<file path="src/rtl/cpu_pkg.sv">
// Shared decode-stage types and constants for the scoreboarded register file.
// The macro WB_BYPASS_EN enables same-cycle writeback forwarding.
package cpu_pkg;

    localparam int XLEN_DEF    = 32;
    localparam int NREG_DEF    = 32;
    localparam int AW_DEF      = $clog2(NREG_DEF);
    localparam int STALL_CNT_W = 16;

    localparam int unsigned ZERO_REG = 0;

    typedef logic [AW_DEF-1:0] reg_addr_t;

endpackage

</file>
<file path="src/rtl/regfile_bank.sv">
// NREG x XLEN register storage: one write port, NRD combinational read ports.
// Register 0 never stores data and always reads as zero.
module regfile_bank
    import cpu_pkg::*;
#(
    parameter  int XLEN = XLEN_DEF,
    parameter  int NREG = NREG_DEF,
    parameter  int NRD  = 2,
    localparam int AW   = $clog2(NREG)
) (
    input  logic                clk_i,
    input  logic                rst_i,
    input  logic                we_i,
    input  logic [AW-1:0]       waddr_i,
    input  logic [XLEN-1:0]     wdata_i,
    input  logic [NRD*AW-1:0]   raddr_i,
    output logic [NRD*XLEN-1:0] rdata_o
);

    logic [XLEN-1:0] mem_q [NREG];
    logic [XLEN-1:0] mem_d [NREG];

    always_comb begin
        for (int i = 0; i < NREG; i++) begin
            mem_d[i] = mem_q[i];
        end
        if (we_i && (waddr_i != AW'(ZERO_REG))) begin
            mem_d[waddr_i] = wdata_i;
        end
        mem_d[0] = '0;
    end

    always_ff @(posedge clk_i or negedge rst_i) begin
        if (!rst_i) begin
            for (int i = 0; i < NREG; i++) begin
                mem_q[i] <= '0;
            end
        end else begin
            for (int i = 0; i < NREG; i++) begin
                mem_q[i] <= mem_d[i];
            end
        end
    end

    always_comb begin
        rdata_o = '0;
        for (int k = 0; k < NRD; k++) begin
            if (raddr_i[k*AW +: AW] != AW'(ZERO_REG)) begin
                rdata_o[k*XLEN +: XLEN] = mem_q[raddr_i[k*AW +: AW]];
            end
        end
    end

endmodule

</file>
<file path="src/rtl/scoreboard_regfile.sv">
// Decode-stage register file with write-pending scoreboard and RAW/WAW stall.
// Define WB_BYPASS_EN to forward same-cycle writeback data and clear hazards.
module scoreboard_regfile
    import cpu_pkg::*;
#(
    parameter  int XLEN = XLEN_DEF,
    parameter  int NREG = NREG_DEF,
    parameter  int NRD  = 2,
    localparam int AW   = $clog2(NREG)
) (
    input  logic                   clk_i,
    input  logic                   rst_i,
    input  logic                   issue_valid_i,
    input  logic [NRD*AW-1:0]      issue_rs_i,
    input  logic [NRD-1:0]         issue_rs_used_i,
    input  logic [AW-1:0]          issue_rd_i,
    input  logic                   issue_rd_we_i,
    output logic                   issue_stall_o,
    output logic [NRD*XLEN-1:0]    rdata_o,
    input  logic                   wb_valid_i,
    input  logic [AW-1:0]          wb_rd_i,
    input  logic [XLEN-1:0]        wb_data_i,
    output logic [NREG-1:0]        busy_o,
    output logic [STALL_CNT_W-1:0] stall_cnt_o,
    output logic                   err_o
);

    logic [NREG-1:0]        pend_q, pend_d;
    logic [STALL_CNT_W-1:0] cnt_q, cnt_d;
    logic                   err_q, err_d;
    logic [NRD*XLEN-1:0]    bank_rdata;
    logic [NRD-1:0]         raw;
    logic                   waw;
    logic                   wb_hit;
    logic                   stall;
    logic                   accept;

    regfile_bank #(
        .XLEN (XLEN),
        .NREG (NREG),
        .NRD  (NRD)
    ) u_bank (
        .clk_i   (clk_i),
        .rst_i   (rst_i),
        .we_i    (wb_valid_i),
        .waddr_i (wb_rd_i),
        .wdata_i (wb_data_i),
        .raddr_i (issue_rs_i),
        .rdata_o (bank_rdata)
    );

    always_comb begin
        wb_hit = wb_valid_i && (wb_rd_i != AW'(ZERO_REG));
        raw    = '0;
        for (int k = 0; k < NRD; k++) begin
            raw[k] = issue_rs_used_i[k]
                   && (issue_rs_i[k*AW +: AW] != AW'(ZERO_REG))
                   && pend_q[issue_rs_i[k*AW +: AW]];
`ifdef WB_BYPASS_EN
            if (wb_hit && (wb_rd_i == issue_rs_i[k*AW +: AW])) begin
                raw[k] = 1'b0;
            end
`endif
        end
        waw = issue_rd_we_i
            && (issue_rd_i != AW'(ZERO_REG))
            && pend_q[issue_rd_i];
`ifdef WB_BYPASS_EN
        if (wb_hit && (wb_rd_i == issue_rd_i)) begin
            waw = 1'b0;
        end
`endif
        stall  = issue_valid_i && ((|raw) || waw);
        accept = issue_valid_i && !stall;
    end

    always_comb begin
        rdata_o = bank_rdata;
`ifdef WB_BYPASS_EN
        for (int k = 0; k < NRD; k++) begin
            if (wb_hit && (wb_rd_i == issue_rs_i[k*AW +: AW])) begin
                rdata_o[k*XLEN +: XLEN] = wb_data_i;
            end
        end
`endif
    end

    // Set after clear: a same-cycle new writer keeps the entry pending.
    always_comb begin
        pend_d = pend_q;
        if (wb_hit) begin
            pend_d[wb_rd_i] = 1'b0;
        end
        if (accept && issue_rd_we_i && (issue_rd_i != AW'(ZERO_REG))) begin
            pend_d[issue_rd_i] = 1'b1;
        end
        pend_d[0] = 1'b0;
    end

    always_comb begin
        err_d = err_q || (wb_hit && !pend_q[wb_rd_i]);
        cnt_d = cnt_q;
        if (stall && (cnt_q != '1)) begin
            cnt_d = cnt_q + STALL_CNT_W'(1);
        end
    end

    always_ff @(posedge clk_i or negedge rst_i) begin
        if (!rst_i) begin
            pend_q <= '0;
            cnt_q  <= '0;
            err_q  <= 1'b0;
        end else begin
            pend_q <= pend_d;
            cnt_q  <= cnt_d;
            err_q  <= err_d;
        end
    end

    assign issue_stall_o = stall;
    assign busy_o        = pend_q;
    assign stall_cnt_o   = cnt_q;
    assign err_o         = err_q;

endmodule

</file>
<file path="config.mk">
export PLATFORM = ihp-sg13g2
export DESIGN_NAME = scoreboard_regfile
export DESIGN_NICKNAME = d
export VERILOG_FILES = /design/src/rtl/cpu_pkg.sv /design/src/rtl/regfile_bank.sv /design/src/rtl/scoreboard_regfile.sv
export SDC_FILE = /design/constraint.sdc
export NUM_CORES = 2
export LEC_CHECK = 0
export BUFFER_PORTS_ARGS = -buffer_cell sg13g2_buf_4
export CAP_MARGIN = 10
export CORE_MARGIN = 35
export CORE_UTILIZATION = 30
export DETAILED_ROUTE_END_ITERATION = 10
export PLACE_DENSITY = 0.51
export SLEW_MARGIN = 20
export SYNTH_ARGS = -nofsm -noshare
export SYNTH_HDL_FRONTEND = slang
export SYNTH_HIERARCHICAL = 1
export SYNTH_SLANG_ARGS = --single-unit
</file>
<file path="constraint.sdc">
create_clock -name clk_i -period 2.5 [get_ports clk_i]
set_input_delay 0.5 -clock clk_i [delete_from_list [all_inputs] [get_ports clk_i]]
set_output_delay 0.5 -clock clk_i [all_outputs]
set_load 0.005 [all_outputs]
</file>
==> impl_metrics.csv <==
group,metric,value,unit
cells_and_area,fillCellCount,21500,
sta,post-route-min-period,2.42,ns
yosys,ys_types,37,
sta,setup_viol,0,
clock_network,cts_root_buf,"buf_16",
power_and_ir_drop,p_seq_frac,0.550,
cells_and_area,fin_area,0.121,mm²
power_and_ir_drop,pwr-share-clk,0.312,
die,taps,0,
sta,hold_viol,0,
sta,relSlewSlack,0.783,
outcome,run_status,"finished, violations left",
worst_setup_path,worst-endpoint-required,2.00,ns
placement,io_buffers,171,
yosys,synth_area,0.107,mm²
yosys,yosysWarnings,4,
outcome,violations,"fanout limit",
sta,fanout_violations,1,
power_and_ir_drop,ir_worst_vdd,10.4,mV
worst_setup_path,cp-end-kind,"primary output",
power_and_ir_drop,switching_share,0.192,
sta,timing.final.crit_share,0.968,
clock_network,hold_buffers,0,
sta,fmax,413,MHz
clock_network,cts.sink_count,1040,
global_routing,gr-usage-all-layers,0.0808,
power_and_ir_drop,comb_power_share,0.138,
cells_and_area,nNetsFinal,4922,
detailed_routing,via_count,37500,
die,start_util,0.302,
detailed_routing,drtAntennaViolNets,0,
global_routing,grt_pass1_wl,393000,µm
worst_setup_path,critical_path_class,"input port to primary output",
die,die_y,667,µm
yosys,ys.flop_type,"dfrbpq_1",
sta,rsz0062_at_grt,"true",
detailed_routing,drc,0,
clock_network,clockBufferDepth,4,
worst_setup_path,worstPathCellList,"buf_16 > buf_1 > buf_4 > mux4_1 > nor2b_1 > or4_1 > nand4_1 > or3_1 > a21o_1 > and2_2 > buf_8",
die,rows,157,
yosys,synth_nets,4092,
worst_setup_path,slowest_stage,"mux4_1",
detailed_routing,drt_wl_total,286000,µm
clock_network,clk-insertion-delay-late,0.43,ns
global_routing,antenna_found_initial,4,
clock_network,tritoncts,"done",
detailed_routing,wl_per_cell,58.8,µm
placement,hpwlAfterDp,213000,µm
sta,setup_tns,0,ns
sta,maxSlewViolCount,0,
worst_setup_path,cp_max_fo,5,
clock_network,cts.htree.levels,5,
clock_network,clkSlewWorstSetupHoldPaths,0.02,ns
hold_path,hp-class,"input port to register",
worst_setup_path,arrival,1.92,ns
yosys,synthTopCellsByArea,"dfrbpq_1 (48%), mux2_1 (21%), mux4_1 (17%)",
worst_setup_path,cpPeakStageDelay,0.25,ns
yosys,yosysSeqAreaShare,0.476,
die,core_area,0.354,mm²
yosys,netlist_top_cells_count,"mux2_1 (1,222), dfrbpq_1 (1,040), mux4_1 (469)",
yosys,syn-mean-instance-area,26.5,µm²
cells_and_area,diodes,0,
yosys,ys_ff_latch,1040,
sta,fin_worst_skew,0.00910,ns
flow_run,drv_cap,0,
die,dieArea,0.445,mm²
worst_setup_path,cp-start-kind,"input port",
clock_network,cts_buffers,179,
power_and_ir_drop,p_int,41700,µW
yosys,synth_top_cell_area_share,0.476,
cells_and_area,area_growth,12.6,%
sta,worst-slew-pin-transition,0.545,ns
global_routing,grt_max_degree,17,
global_routing,grt_pass1_vias,40700,
detailed_routing,drt_iter0_drc,1936,
detailed_routing,drt_first_pass_iters,5,
global_routing,grt_overflow,0,
cells_and_area,drive_above_1_share,0.175,
power_and_ir_drop,p_sw,9920,µW
placement,place_congestion,0.486,
power_and_ir_drop,p_total,51700,µW
detailed_routing,routed_via_density,7.71,
die,die_width,667,µm
power_and_ir_drop,leakagePower,15.6,µW
power_and_ir_drop,p_per_area,429,mW/mm²
yosys,synth.most_common_cell,"mux2_1",
die,pin_count,173,
yosys,netlist_instances,4033,
yosys,synth_area_leader_cell,"dfrbpq_1",
placement,dpl_cell_area,0.111,mm²
## power by group through the flow
stage	Sequential (µW)	Combinational [µW]	Clock [µW]
final	28400	7140	16100
after CTS	28400	7160	16100
after global routing	28700	7690	16800
after global placement	28500	7050	0
after detailed placement	28500	7060	0
after floorplan	27900	5090	0
## flip-flops by register name, indices dropped and copies added, names as in the netlist
signal / cells
err_o: 1
busy_o: 31
u_bank/mem_q: 992
stall_cnt_o: 16
## per-stage QoR
step	hold WS, ns	utilization	std cells	worst slack, ns
after floorplan	0.267	-	4033	0.435
after global placement	0.281	0.314	4651	-0.527
after detailed placement	0.280	0.314	4654	-0.786
after CTS	0.101	0.339	4855	-0.0441
after global routing	0.0409	0.340	4863	-0.104
final	0.261	0.340	4863	0.0808
## cell usage in the layout (no fill, tap or decap), types with 2 or more instances in the layout
master and count:
buf_8 120, mux4_1 469, or2_1 4, nand2b_1 49
nand2_2 16, nand4_1 18, a21o_1 3, dfrbpq_2 3
and3_1 2, a221oi_1 67, nor4_2 2, buf_4 249
nand3_1 31, nor2_1 54, nor4_1 2, nor3_1 15
nor2b_1 46, nand2_1 117, nor2b_2 10, a21oi_1 49
buf_16 207, nor2_2 10, nand3b_1 11, mux2_1 1222
xnor2_1 13, o21ai_1 120, or3_1 6, or4_1 3
a21oi_2 5, buf_1 535, and4_1 2, nand2b_2 2
inv_1 19, a22oi_1 103, dfrbpq_1 1037, and2_1 12
buf_2 226
## critical path, delay by kind of cell
kind                   cells  cell delay [ns]
AND/OR/NAND/NOR            5             0.55
buffers and inverters      4             0.45
multiplexers               1             0.25
AO/OA/AOI/OAI              1             0.16
## cell type report
cell class | count | area [µm²] | share of cell area
Clock buffer | 181 | 8210 | 0.0681
Timing Repair Buffer | 1156 | 13600 | 0.112
Inverter | 20 | 111 | 0.000918
Sequential cell | 1040 | 51000 | 0.423
Tie cell | 1 | 7.26 | 0.0000602
Multi-Input combinational cell | 2465 | 47700 | 0.396
## cells by family (layout without fill, tap and decap cells)
logic type / after synthesis / count (layout) / synth area share
DFF: 1040 / 1040 / 0.476
xor gates and xnor gates: 13 / 13 / 0.00176
muxes: 1691 / 1691 / 0.374
AOI/OAI and AO/OA: 347 / 347 / 0.0346
other: 1 / 1 / 0.0000678
buffers and inverters: 527 / 1357 / 0.0795
and+or+nand+nor: 414 / 414 / 0.0338
## metal layers
metal	vias up	part of all wire	GRT usage	wire [µm]
Metal1	18300	-	-	-
Metal2	18700	0.50	0.184	144000
Metal3	504	0.48	0.142	138000
Metal4	4	0.014	0.000658	3920
Metal5	-	0.000077	0	22
## path summary, 6_finish.rpt
kind	start	depth (start not counted)	to	slack, ns
min in group asynchronous	rst_i	2	u_bank/mem_q[985]$_DFFE_PN0P_	0.45
max reg2reg	busy_o[23]$_DFF_PN0_	10	stall_cnt_o[10]$_DFFE_PN0P_	0.62
min reg2reg	err_o$_DFF_PN0_	2	err_o$_DFF_PN0_	0.29
max in group asynchronous	rst_i	5	busy_o[20]$_DFF_PN0_	1.26
max	issue_rs_i[6]	11	issue_stall_o	0.08
min	wb_data_i[13]	2	u_bank/mem_q[493]$_DFFE_PN0P_	0.26
## repair_timing
item,4_1_cts,5_1_grt
resized for setup,67,63
endpoints found under the setup margin,75,36
pin swaps,7,11
setup buffers,22,8
(Power assumes the default switching activity.)
